[src/rtl/arc4_key_search.sv]
// rtl/arc4_key_search.sv - ARC4 key-search controller driving arc4 and checking pt_mem
//
// Walks candidate keys from KEY_FIRST in steps of KEY_STEP (never past KEY_LAST).
// For each key it starts arc4, waits for it to finish, then reads the
// length-prefixed plaintext from pt_mem. It stops at the first key whose
// plaintext bytes are all printable ASCII (8'h20..8'h7E).
//
// Ports:
//   clk, rst_n   clock, asynchronous active-low reset
//   en           start request, honoured only while rdy=1
//   rdy          idle / able to accept en
//   key          current candidate, and the result once done
//   key_valid    key holds a key whose plaintext passed the check
//   arc_en       one-cycle start pulse to arc4
//   arc_rdy      arc4 ready
//   arc_key      key driven to arc4 (always equals key)
//   pt_addr      pt_mem read address
//   pt_rddata    pt_mem read data (1-cycle synchronous read)

module arc4_key_search #(
  parameter logic [23:0] KEY_FIRST = 24'h000000,
  parameter logic [23:0] KEY_LAST  = 24'hFFFFFF,
  parameter logic [23:0] KEY_STEP  = 24'h000001
) (
  input  logic        clk,
  input  logic        rst_n,
  input  logic        en,
  output logic        rdy,
  output logic [23:0] key,
  output logic        key_valid,
  output logic        arc_en,
  input  logic        arc_rdy,
  output logic [23:0] arc_key,
  output logic [7:0]  pt_addr,
  input  logic [7:0]  pt_rddata
);

  typedef enum logic [2:0] {
    IDLE,
    LAUNCH,
    BUSY,
    RUN,
    RD_LEN,
    SCAN,
    DONE
  } state_t;

  state_t      state;
  logic [7:0]  len;
  logic [7:0]  idx;
  // 0: address presented, memory capturing; 1: pt_rddata valid this cycle
  logic        phase;

  // 25-bit sum so both "key == KEY_LAST" and 24-bit overflow end the search,
  // and KEY_STEP > KEY_LAST cannot underflow the comparison.
  logic [24:0] key_next;
  logic        last_key;
  logic        byte_ok;

  assign key_next = {1'b0, key} + {1'b0, KEY_STEP};
  assign last_key = (key_next > {1'b0, KEY_LAST});
  assign byte_ok  = (pt_rddata >= 8'h20) && (pt_rddata <= 8'h7E);
  assign arc_key  = key;

  always_ff @(posedge clk or negedge rst_n) begin
    if (!rst_n) begin
      state     <= IDLE;
      rdy       <= 1'b1;
      key       <= KEY_FIRST;
      key_valid <= 1'b0;
      arc_en    <= 1'b0;
      pt_addr   <= 8'd0;
      len       <= 8'd0;
      idx       <= 8'd0;
      phase     <= 1'b0;
    end else begin
      arc_en <= 1'b0;
      case (state)
        IDLE, DONE: begin
          if (en) begin
            state     <= LAUNCH;
            key       <= KEY_FIRST;
            key_valid <= 1'b0;
            rdy       <= 1'b0;
          end
        end
        LAUNCH: begin
          if (arc_rdy) begin
            arc_en <= 1'b1;
            state  <= BUSY;
          end
        end
        // arc4 may keep rdy high for a cycle after en; wait for it to drop
        BUSY: begin
          if (!arc_rdy) state <= RUN;
        end
        RUN: begin
          if (arc_rdy) begin
            state   <= RD_LEN;
            pt_addr <= 8'd0;
            phase   <= 1'b0;
          end
        end
        RD_LEN: begin
          if (!phase) begin
            phase <= 1'b1;
          end else begin
            phase <= 1'b0;
            len   <= pt_rddata;
            if (pt_rddata == 8'd0) begin
              state     <= DONE;
              key_valid <= 1'b1;
              rdy       <= 1'b1;
            end else begin
              idx     <= 8'd1;
              pt_addr <= 8'd1;
              state   <= SCAN;
            end
          end
        end
        SCAN: begin
          if (!phase) begin
            phase <= 1'b1;
          end else begin
            phase <= 1'b0;
            if (!byte_ok) begin
              if (last_key) begin
                state <= DONE;
                rdy   <= 1'b1;
              end else begin
                key   <= key_next[23:0];
                state <= LAUNCH;
              end
            end else if (idx == len) begin
              state     <= DONE;
              key_valid <= 1'b1;
              rdy       <= 1'b1;
            end else begin
              // idx < len <= 255 here, so the increment never wraps
              idx     <= idx + 8'd1;
              pt_addr <= idx + 8'd1;
            end
          end
        end
        default: state <= IDLE;
      endcase
    end
  end

endmodule

[config.mk]
export PLATFORM = asap7
export DESIGN_NAME = arc4_key_search
export DESIGN_NICKNAME = d
export VERILOG_FILES = /design/src/rtl/arc4_key_search.sv
export SDC_FILE = /design/constraint.sdc
export NUM_CORES = 1
export LEC_CHECK = 0
export ABC_CLOCK_PERIOD_IN_PS = 1160
export BUFFER_PORTS_ARGS = -buffer_cell BUFx2_ASAP7_75t_R
export CAP_MARGIN = 20
export CELL_PAD_IN_SITES_DETAIL_PLACEMENT = 1
export CELL_PAD_IN_SITES_GLOBAL_PLACEMENT = 2
export CORE_ASPECT_RATIO = 1.5
export CORE_MARGIN = 0.5
export CORE_UTILIZATION = 35
export CORNER = WC
export CTS_BUF_LIST = BUFx8_ASAP7_75t_R BUFx16f_ASAP7_75t_R
export CTS_CLUSTER_SIZE = 14
export DETAILED_ROUTE_END_ITERATION = 7
export GPL_TIMING_DRIVEN = 0
export PLACE_DENSITY = 0.9
export SYNTH_ARGS = -nofsm -noshare
export SYNTH_HDL_FRONTEND = slang
export SYNTH_SLANG_ARGS = --single-unit
[constraint.sdc]
# times in ps, capacitances in fF
create_clock -name clk -period 1160 [get_ports clk]
set_clock_uncertainty 15 [all_clocks]
set_input_delay 174 -clock clk [delete_from_list [all_inputs] [get_ports clk]]
set_output_delay 174 -clock clk [all_outputs]
set_load 1 [all_outputs]
After elaboration in Yosys (flattened, before gate mapping)
Cells that the tools add are included.
{ "op_classes": {"add_sub_neg": 2, "muxes": 40, "n_eq_ne": 22, "reduce_logical": 18, "n_lt_le_gt_ge": 3} }
{ "ops": {"columns": ["op", "count"], "rows": [
  ["$mux W24", 4],
  ["$mux W8", 6],
  ["$pmux W24 S2", 1],
  ["$reduce_and A7 Y1", 4],
  ["$mux W3", 9],
  ["$ne A2 B2 Y1 const B", 13],
  ["$add A24 B1 Y25 const B", 1],
  ["$gt A25 B24 Y1 const B", 1],
  ["$pmux W8 S3", 1],
  ["$pmux W3 S6", 1],
  ["$pmux W8 S2", 1],
  ["$mux W1", 13],
  ["$eq A3 B3 Y1 const B", 3],
  ["$add A8 B1 Y8 const B", 1],
  ["$eq A8 B8 Y1", 1],
  ["$ge A8 B6 Y1 const B", 1],
  ["$le A8 B7 Y1 const B", 1],
  ["$logic_not A8 Y1", 1],
  ["$eq A3 B2 Y1 const B", 2],
  ["$ne A3 B3 Y1 const B", 2],
  ["$pmux W1 S3", 2],
  ["$reduce_and A6 Y1", 1],
  ["$reduce_bool A2 Y1", 3],
  ["$reduce_bool A3 Y1", 2],
  ["other kinds (8)", 10]
]} }
{ "totals": {"word_cells": 94, "output_inout_bits": 59, "regBits": 55, "input_bits": 12} }

Longest topological paths before layout
Gate-level depths: netlist (run 1).
{ "depth": {"word_depth": 6, "ltp_mapped": 9, "ltp_nobuf": 6} }

Least setup slack after synthesis (run 1)
No wires, ideal clock.
{ "synth_timing": {"kind": "flip-flop to flip-flop", "from": "register key[0] (netlist: arc_key[0])", "to": "register key[11] (netlist: arc_key[11])", "slack_ps": 582.0, "period_less_slack_ps": 578.0, "arrival_time_ps": 530.1, "path_stages_with_launch": 9, "required_ps": 1112.0, "cell_sequence": "DFFASRHQNx1 -> OR5x2 -> OR4x1 -> BUFx6f -> OR4x1 -> AOI21x1 -> AO21x1 -> OA211x2 -> BUFx3"} }
{ "synth_between": {"elab_chain_len": 5, "elab_cells_between_ends": 8, "classes_between": "1 x add/sub; 1 x order compare; 1 x eq/ne; 4 x mux; 1 x reduce/logical"} }
{ "synth_rtl": {"columns": ["item", "line_no", "text"], "rows": [
  ["start: declaration", "29", "output logic [23:0] key,"],
  ["start signal: assignment", "131", "key <= key_next[23:0];"],
  ["$add A24 B1 Y25 *", "60", "assign key_next = {1'b0, key} + {1'b0, KEY_STEP};"],
  ["branches (longest 4 deep; another with $gt A25 B24 Y1)", null, null]
]} }
Every way passes the cells marked *. The select of a mux whose other input is x is not followed.
A chain may end at the register's enable or synchronous reset.

Worst setup path after layout (run 1)
Ends and elaborated chain as after synthesis.

==> results of run 1 <==
-- cell usage after synthesis --
cell	instances	area, sq um
AO22x1	2	0.262
AND3x1	12	1.05
DFFASRHQNx1	55	20.8
XNOR2x2	2	0.321
BUFx3	2	0.175
NAND2x1	11	0.962
TIEHIx1	1	0.0437
OR2x2	7	0.612
AOI21x1	16	1.87
OR5x1	1	0.117
AND4x1	5	0.510
BUFx6f	4	0.583
AO32x1	15	1.75
NOR3x1	2	0.321
NOR2x2	2	0.292
BUFx5	1	0.117
NOR2x1	20	1.75
XOR2x2	9	1.44
AOI211x1	2	0.350
AO221x1	1	0.146
AO21x1	33	2.89
OR4x1	12	1.22
OAI21x1	10	1.17
OR2x4	3	0.350
OR3x1	24	2.10
NAND3x1	1	0.160
OR5x2	1	0.131
BUFx2	45	3.28
AND2x2	6	0.525
OR4x2	2	0.233
OA211x2	3	0.350
MAJx2	1	0.131
INVx1	51	2.23
OA21x2	13	1.33
-- final cells by class --
class	instances	share of cell area (%)
clock buffer	5	1.42
sequential	55	33.8
multi-input combinational	216	36.2
clock inverter	3	0.307
tie	55	3.90
inverter	51	3.61
timing repair buffer	72	9.09
tap	106	5.01
buffer	52	6.73
-- where the power goes --
group / internal [mW] / switching [mW]
Sequential: 0.0427 / 0.00810
Combinational: 0.0373 / 0.0367
Clock: 0.0122 / 0.0144
-- per-layer routing --
| metal | vias to the layer above | track usage (%) |
|---|---|---|
| M4 | 34 | 1.41 |
| M1 | 1449 | - |
| M3 | 161 | 19.0 |
| M6 | 0 | 0 |
| M5 | 0 | 1.98 |
| M2 | 2058 | 16.2 |
| M7 | - | 0 |
-- how the worst max path moves through the flow --
stage / to / slack [ps] / startpoint
after global routing: arc_key[18] / 520 / arc_key[0]
after global placement: arc_key[19] / 528 / pt_rddata[1]
after CTS: arc_key[11] / 541 / arc_key[0]
after detailed placement: arc_key[17] / 527 / pt_rddata[1]
final: arc_key[11] / 543 / arc_key[0]
after floorplan: arc_key[11] / 582 / arc_key[0]
-- flip-flops by register name, summed over array words and instances (netlist names) --
signal / flops
phase: 1
state: 3
pt_addr: 8
idx: 8
rdy: 1
len: 8
arc_en: 1
arc_key: 24
key_valid: 1
-- cell families after synthesis --
kind of cell	after synthesis	synth area share (%)
compound gates	95	20.4
simple gates	109	20.8
xor+xnor	11	3.56
buf+inv	103	12.9
flops	55	42.0
other cells	1	0.0882
fa+ha+maj	1	0.264
-- worst max-delay path: cells and delay by family (launching register included) --
kind | cells | cell delay (ps)
AOI/OAI and AO/OA | 3 | 158
and+or+nand+nor | 3 | 235
DFF | 1 | 119
buffers and inverters | 2 | 60
==> metrics, run 1 <==
Setup crit start kind=flip-flop; Mapped Avg Cell Area=0.132 sq um; Worst Hold Path EP=rdy; number of fill cells in the layout=950; Pins Over Slew Limit=0; number of port buffers=70; yosys warns=1; number of hold violations in the final report=0; fraction of the core area covered by cells at the end of the flow=about 45%; uppermost signal routing layer after detailed routing=M5; CTS sink cnt=55; number of routed nets with antenna violations=0; number of nets in the final layout=520; Placed Area=between 60 and 70 sq um; count of instances resized after the clock tree is built=0; CTS buffer count=5; count of different cell masters after synthesis=34; endpoint kind of the worst setup timing path=flip-flop; FF/Latch Area=about 21 sq um; TritonCTS clock tree=done; VDD IR-drop max=around 0.83 mV; amount of wire on M3 after detailed routing=slightly below 600 um; class of the worst hold path=reg -> reg; Placer Congestion=slightly above 0.5; Die Footprint=~170 sq um; placeable core region=between 100 and 150 sq um; commonest cells after routing, fill and taps aside=BUFx2 (114), DFFASRHQNx1 (55), TIEHIx1 (55); fin crit period=between 600 and 700 ps; GRT Overall Usage=8.06%; cell row count=53; routed vias=between 3k and 4k; clock insertion delay at the later pin of the skew report=71 ps; maximum clock path buffer count=2; Yosys reg bits=55; largest stage delay on the critical path=between 100 and 150 ps; total routed wire length on the M2 layer=between 300 and 400 um; total power=approximately 150 uW; Initial Util=between 30% and 40%; wire length of the first global-routing pass=around 1800 um; Slew headroom=57.7%; via count of the first global-routing pass=around 3.8k; worst reg-to-reg path cell count=8; H-Tree Depth=2; DP Cell Count=~600; via count normalized by instance count=6.02; dpl ws=roughly 530 ps; Power per Cell Area=approximately 2500 nW/um^2; die boundary height=about 16 um; Detailed Route WL=1050 um; DRT Pass-1 Iters=2; hold buffers post-CTS=0; Max Clock Freq=around 1600 MHz; worst hold path cell count=1; ports placed on the boundary=between 70 and 80; dpl hpwl=832 um; ratio of final minimum period to clock period=between 50 and 60%; Multi-input gate area=22.3 sq um; critical-path cell list=OR5x2 > OR4x1 > BUFx6f > OR4x1 > AOI21x1 > AO21x1 > OA211x2 > BUFx3; reg-to-reg slack, setup=543 ps; cell area after layout=61.7 sq um; FF-to-FF Start=arc_key[0]; worst endpoint data arrival time=between 600 and 700 ps; post-route worst hold slack=about 71 ps; library cell used as clock root buffer=BUFx8; Initial DRC Count=84; sum of negative setup slack=0 ps; number of standard cells in the layout, taps in and fillers out=approximately 620; most common cell after layout, fill and taps aside=BUFx2; Leakage Power=~750 nW; Wirelength per Cell=between 1.5 and 2 um; largest net degree at the start of global routing=24; share of post-route cells with drive strength above 1=between 30% and 40%; count of antenna diodes in the layout=0; slack of the critical path=around 540 ps; sequential share of the synthesized area=~42%; post-synthesis instance area=around 50 sq um; cell type of the slowest stage on the worst timing path=DFFASRHQNx1; transition at the pin with the smallest max-transition slack=around 140 ps; highest fanout seen on the critical path=10; kind of critical path=reg -> reg; FF-to-FF End=arc_key[11]; number of setup violations in the final report=0; Clk pin slew, worst setup/hold paths=just under 30 ps; DRC violation count after routing=0; result of the run=complete, no violations; number of setup buffers added after CTS=0; max-capacitance violation count=0; area grow syn2layout=24.4%; M4 WL post-DR=~64 um; most numerous cell on the critical path=OR4x1; width of the chip=around 11 um; startpoint of the lowest-slack hold path=rdy; total gr overflow=0; required arrival time at the worst endpoint=~1200 ps; gate count after technology mapping=around 380; unrepaired setup endpoints after global routing=false
Note: power is estimated with default switching activity, not from simulation.
==> run 2: changes to the inputs <==
==> config.mk (replaced) <==
export PLATFORM = asap7
export DESIGN_NAME = arc4_key_search
export DESIGN_NICKNAME = d
export VERILOG_FILES = /design/src/rtl/arc4_key_search.sv
export SDC_FILE = /design/constraint.sdc
export NUM_CORES = 1
export LEC_CHECK = 0
export ABC_CLOCK_PERIOD_IN_PS = 500
export BUFFER_PORTS_ARGS = -buffer_cell BUFx2_ASAP7_75t_R
export CAP_MARGIN = 20
export CELL_PAD_IN_SITES_DETAIL_PLACEMENT = 1
export CELL_PAD_IN_SITES_GLOBAL_PLACEMENT = 2
export CORE_ASPECT_RATIO = 1.5
export CORE_MARGIN = 0.5
export CORE_UTILIZATION = 33
export CORNER = WC
export CTS_BUF_LIST = BUFx8_ASAP7_75t_R BUFx16f_ASAP7_75t_R
export CTS_CLUSTER_SIZE = 14
export DETAILED_ROUTE_END_ITERATION = 7
export GPL_TIMING_DRIVEN = 0
export PLACE_DENSITY = 0.89
export SYNTH_ARGS = -nofsm -noshare
export SYNTH_HDL_FRONTEND = slang
export SYNTH_SLANG_ARGS = --single-unit
==> constraint.sdc (replaced) <==
# times in ps, capacitances in fF
create_clock -name clk -period 500 [get_ports clk]
set_clock_uncertainty 15 [all_clocks]
set_input_delay 75 -clock clk [delete_from_list [all_inputs] [get_ports clk]]
set_output_delay 75 -clock clk [all_outputs]
set_load 1 [all_outputs]
==> run 2 against run 1 <==
  * The flow now finishes with violations (setup timing)
  * Worst hold slack worse by 60 ps
  * Via count grew 3.6%
  * Clock power is 130% higher
  * Routed wire length grew 7.6%
  * Critical path type unchanged
==> metrics, run 2 (synthesis gave the netlist of run 1 again) <==
total routed wire length on the M2 layer=~400 um; class of the worst hold path=in -> async; via count of the first global-routing pass=3953; Clk pin slew, worst setup/hold paths=29 ps; total gr overflow=0; width of the chip=between 10 and 15 um; DRT Pass-1 Iters=4; Wirelength per Cell=around 1.7 um; Power per Cell Area=5820 nW/um^2; Pins Over Slew Limit=0; Detailed Route WL=between 1000 and 1500 um; Slew headroom=~56%; maximum clock path buffer count=2; via count normalized by instance count=5.95; slack of the critical path=-66.1 ps; cell row count=55; dpl hpwl=855 um; die boundary height=between 15 and 20 um; clock insertion delay at the later pin of the skew report=slightly above 70 ps; unrepaired setup endpoints after global routing=true; TritonCTS clock tree=done; Setup crit start kind=flip-flop; max-capacitance violation count=0; ports placed on the boundary=~70; ratio of final minimum period to clock period=113%; count of antenna diodes in the layout=0; Leakage Power=approximately 810 nW; transition at the pin with the smallest max-transition slack=141 ps; required arrival time at the worst endpoint=approximately 530 ps; M4 WL post-DR=between 40 and 50 um; max reg flops=24; routed vias=around 3.8k; largest net degree at the start of global routing=22; Initial DRC Count=between 70 and 80; amount of wire on M3 after detailed routing=666 um; number of port buffers=70; worst endpoint data arrival time=around 590 ps; number of routed nets with antenna violations=0; area grow syn2layout=30.2%; commonest cells after routing, fill and taps aside=BUFx2 (128), DFFASRHQNx1 (55), TIEHIx1 (55); fin crit period=~570 ps; H-Tree Depth=2; fraction of the core area covered by cells at the end of the flow=approximately 44%; highest fanout seen on the critical path=10; number of hold violations in the final report=0; DP Cell Count=between 600 and 700; VDD IR-drop max=1.89 mV; Initial Util=roughly 34%; CTS sink cnt=55; placeable core region=~150 sq um; share of post-route cells with drive strength above 1=about two fifths; most common cell after layout, fill and taps aside=BUFx2; number of nets in the final layout=approximately 550; sum of negative setup slack=-1460 ps; Max Clock Freq=around 1800 MHz; DRC violation count after routing=0; result of the run=finished with violations; Die Footprint=176 sq um; number of setup violations in the final report=28; failing checks=setup timing; CTS buffer count=5; number of standard cells in the layout, taps in and fillers out=roughly 650; endpoint kind of the worst setup timing path=flip-flop; wire length of the first global-routing pass=between 1500 and 2000 um; library cell used as clock root buffer=BUFx8; GRT Overall Usage=7.98%; Placer Congestion=approximately 0.52; kind of critical path=reg -> reg
[run 2: cell count changes in the layout (fill, tap and decap cells not counted), sizes merged]
cell | previous run | this run
INV | 54 | 53
BUF | 129 | 156
[run 2: where the power goes]
| group | switching, mW | internal [mW] | leakage, nW |
|---|---|---|---|
| Sequential | 0.0151 | 0.0990 | 108 |
| Combinational | 0.0963 | 0.104 | 681 |
| Clock | 0.0333 | 0.0278 | 17.9 |
[run 2: worst paths after layout]
| check | start | to | slack (ps) | cells past startpoint |
|---|---|---|---|---|
| worst max register to register | arc_key[1] | arc_key[14] | -66 | 8 |
| worst max-delay path | arc_key[1] | arc_key[14] | -66 | 8 |
| max in group asynchronous | rst_n | arc_key[15] | 334 | 4 |
| worst min register to register | rdy | rdy | 70 | 1 |
| worst min-delay path | rst_n | pt_addr[4] | 11 | 2 |
| min in group clk | pt_rddata[0] | len[0] | 19 | 2 |
[run 2: final cells by class]
type / count / area, sq um
timing repair buffer: 106 / 8.41
multi-input combinational: 216 / 22.8
tap: 110 / 3.21
sequential: 55 / 20.8
fill: 992 / 82.9
clock buffer: 5 / 0.875
clock inverter: 2 / 0.117
tie: 55 / 2.41
inverter: 51 / 2.26
buffer: 45 / 3.72
[run 2: stage by stage]
step | total power [mW] | instance area, sq um | setup slack [ps] | hold slack, ps
after floorplan | 0.259 | 52.1 | -73.7 | 17.2
after global placement | 0.289 | 60.4 | -109 | 71.4
after detailed placement | 0.293 | 60.9 | -115 | 72.5
after CTS | 0.365 | 63.9 | -66.2 | 11.5
after global routing | 0.391 | 64.6 | -82.2 | 11.1
final | 0.376 | 64.6 | -66.1 | 11.0
[run 2: repair_timing]
action,4_1_cts,5_1_grt
endpoints found under the hold margin,16,0
setup endpoints to repair,41,40
setup buffers,19,13
resized for setup,9,7
gates cloned,0,1
hold buffers,1,0
pin swaps,4,19
[run 2: worst max-delay path, cell delays in order, from the launching register on]
cell and delay [ps]:
DFFASRHQNx1 113, OR5x2 86, OR4x1 78, OR4x1 73
AOI21x1 38, BUFx3 46, BUFx6f 35, AOI21x1 27
OAI21x1 23
[run 2: routing by layer]
metal  track usage (%)  part of all wire, %  vias up
M7                   0                    0        -
M6                   0                    0        0
M5                1.92                  2.0        0
M4                1.57                  4.3       35
M3                19.2                   59      146
M2                15.5                   35     2154
M1                   -                    -     1500
==> run 3: changes to the inputs <==
--- a/config.mk
+++ b/config.mk
@@ -18,7 +18,7 @@
 export CTS_CLUSTER_SIZE = 14
 export DETAILED_ROUTE_END_ITERATION = 7
 export GPL_TIMING_DRIVEN = 0
-export PLACE_DENSITY = 0.89
+export PLACE_DENSITY = 0.75
 export SYNTH_ARGS = -nofsm -noshare
 export SYNTH_HDL_FRONTEND = slang
 export SYNTH_SLANG_ARGS = --single-unit
==> run 3 against run 2 <==
  * The run still ends with setup timing unresolved
  * Largest power group unchanged
  * Largest cell class unchanged
  * Total power grew 2.5%
  * Utilization grew 0.32 points
  * Global-route usage rose by 0.19 points
  * Critical path type unchanged
==> metrics, run 3 (synthesis gave the netlist of run 1 again) <==
M2 track demand over resource=between 10% and 20%; H-Tree Depth=2; Most Crowded Layer GR=M3; area grow syn2layout=31.2%; slack of the critical path=-43.4 ps; required arrival time at the worst endpoint=between 500 and 600 ps; global routing M3 resource utilization=around a fifth; DRT Pass-1 Iters=4; highest fanout seen on the critical path=6; Wirelength per Cell=between 1.5 and 2 um; number of fill cells in the layout=between 1k and 1.5k; most common cell after layout, fill and taps aside=BUFx2; library cell used as clock root buffer=BUFx8; CTS buffer count=5; VDD IR-drop max=around 1.9 mV; TritonCTS clock tree=done; class of the worst hold path=in -> async; clock insertion delay at the later pin of the skew report=roughly 70 ps; total buffers and inverters traversed by the critical path=2; number of nets in the final layout=547; largest net degree at the start of global routing=24; startpoint of the worst setup timing path=arc_key[1]; post-route worst hold slack=roughly 9.1 ps; dpl hpwl=868 um; cell type of the slowest stage on the worst timing path=DFFASRHQNx1; commonest cells after routing, fill and taps aside=BUFx2 (129), DFFASRHQNx1 (55), TIEHIx1 (55); ratio of final minimum period to clock period=109%; family with the most delay on the worst path=simple AND/OR/NAND/NOR gates; routed vias=around 3.8k; DRC violation count after routing=0; Die Footprint=~180 sq um; worst reg-to-reg path cell count=8; via count of the first global-routing pass=slightly below 4k; FF-to-FF End=arc_key[12]; total gr overflow=0; number of hold violations in the final report=0; ports placed on the boundary=71; share of post-route cells with drive strength above 1=roughly two fifths; Initial Util=between 30% and 40%; placeable core region=about 150 sq um; maximum clock path buffer count=2; Setup crit start kind=flip-flop; critical-path cell list=OR5x2 > OR4x1 > OR4x1 > AOI21x1 > BUFx6f > AO21x1 > BUFx3 > OA21x2; reg-to-reg slack, setup=-43 ps; number of setup violations in the final report=28; sum of negative setup slack=-799 ps; Leakage Power=a little over 800 nW; worst endpoint data arrival time=between 500 and 600 ps; max-capacitance violation count=0; via count normalized by instance count=slightly below 6; failing checks=setup timing; die boundary height=roughly 16 um; Detailed Route WL=roughly 1100 um; number of routed nets with antenna violations=0; wire length of the first global-routing pass=approximately 1900 um; count of antenna diodes in the layout=0; CTS sink cnt=55; global routing usage on M4=1.50%; unrepaired setup endpoints after global routing=true; largest stage delay on the critical path=between 90 and 100 ps; Pins Over Slew Limit=0; kind of critical path=reg -> reg; Initial DRC Count=roughly 150; Multi-input gate area=roughly 23 sq um; Power per Cell Area=5920 nW/um^2; GRT Overall Usage=between 8 and 9%; most numerous cell on the critical path=OR4x1; width of the chip=around 11 um; Clk pin slew, worst setup/hold paths=~30 ps; transition at the pin with the smallest max-transition slack=roughly 140 ps; endpoint kind of the worst setup timing path=flip-flop; Slew headroom=a little under three fifths; FF-to-FF Start=arc_key[1]; number of port buffers=70; result of the run=finished with violations; cell row count=55; Max Clock Freq=1840 MHz; max reg flops=24; fin crit period=roughly 540 ps; FF/Latch Area=20.8 sq um; Placer Congestion=between 0.5 and 0.6; total power=385 uW
-- run 3: cell types whose count changed in the layout (fill, tap and decap cells not counted) --
cell and delta:
INVx4 +1, BUFx12f +1, BUFx2 +1, INVx2 +1, BUFx3 -3, INVx3 -1, BUFx16f +1
-- run 3: stage by stage --
step | utilization (%) | cell area, sq um | instances | setup WS (ps)
2_1_floorplan | - | 52.1 | 429 | -73.7
3_3_place_gp | 40.9 | 60.4 | 609 | -113
3_5_place_dp | 41.3 | 61.0 | 611 | -113
4_1_cts | 43.7 | 64.4 | 640 | -49.1
5_1_grt | 44.1 | 65.1 | 646 | -53.5
6_report | 44.1 | 65.1 | 646 | -43.4
-- run 3: where the power goes --
group	leakage, nW	switching [mW]	internal [mW]
registers	108	0.0158	0.0989
logic	689	0.0967	0.110
clock network	19.0	0.0348	0.0283
total	815	0.147	0.237
-- run 3: worst max path at each step --
stage / to / slack, ps / depth (start not counted)
after floorplan: arc_key[11] / -74 / 8
after global placement: arc_key[14] / -113 / 8
after detailed placement: arc_key[17] / -113 / 8
after CTS: arc_key[11] / -49 / 9
after global routing: arc_key[12] / -53 / 8
final: arc_key[12] / -43 / 8
-- run 3: layout make-up --
class	count	area share, %
clock inverter	3	0.291
inverter	51	3.47
sequential	55	32.0
timing repair buffer	108	13.4
clock buffer	5	1.34
tap	110	4.93
tie	55	3.70
buffer	43	5.85
multi-input combinational	216	35.0
-- run 3: per-layer routing --
metal	vias up	share of wire (%)	wire length [um]
M3	127	60	681
M7	-	0	0
M4	34	3.9	45
M2	2152	34	387
M1	1501	-	-
M5	0	2.4	27
M6	0	0	0
-- run 3: repair_timing --
item                                   4_1_cts  5_1_grt
setup endpoints to repair                   41       40
resized for setup                           16        8
hold buffers                                 1        0
pin swaps                                   15       16
setup buffers                               23       11
endpoints found under the hold margin       12        0
gates cloned                                 2        0
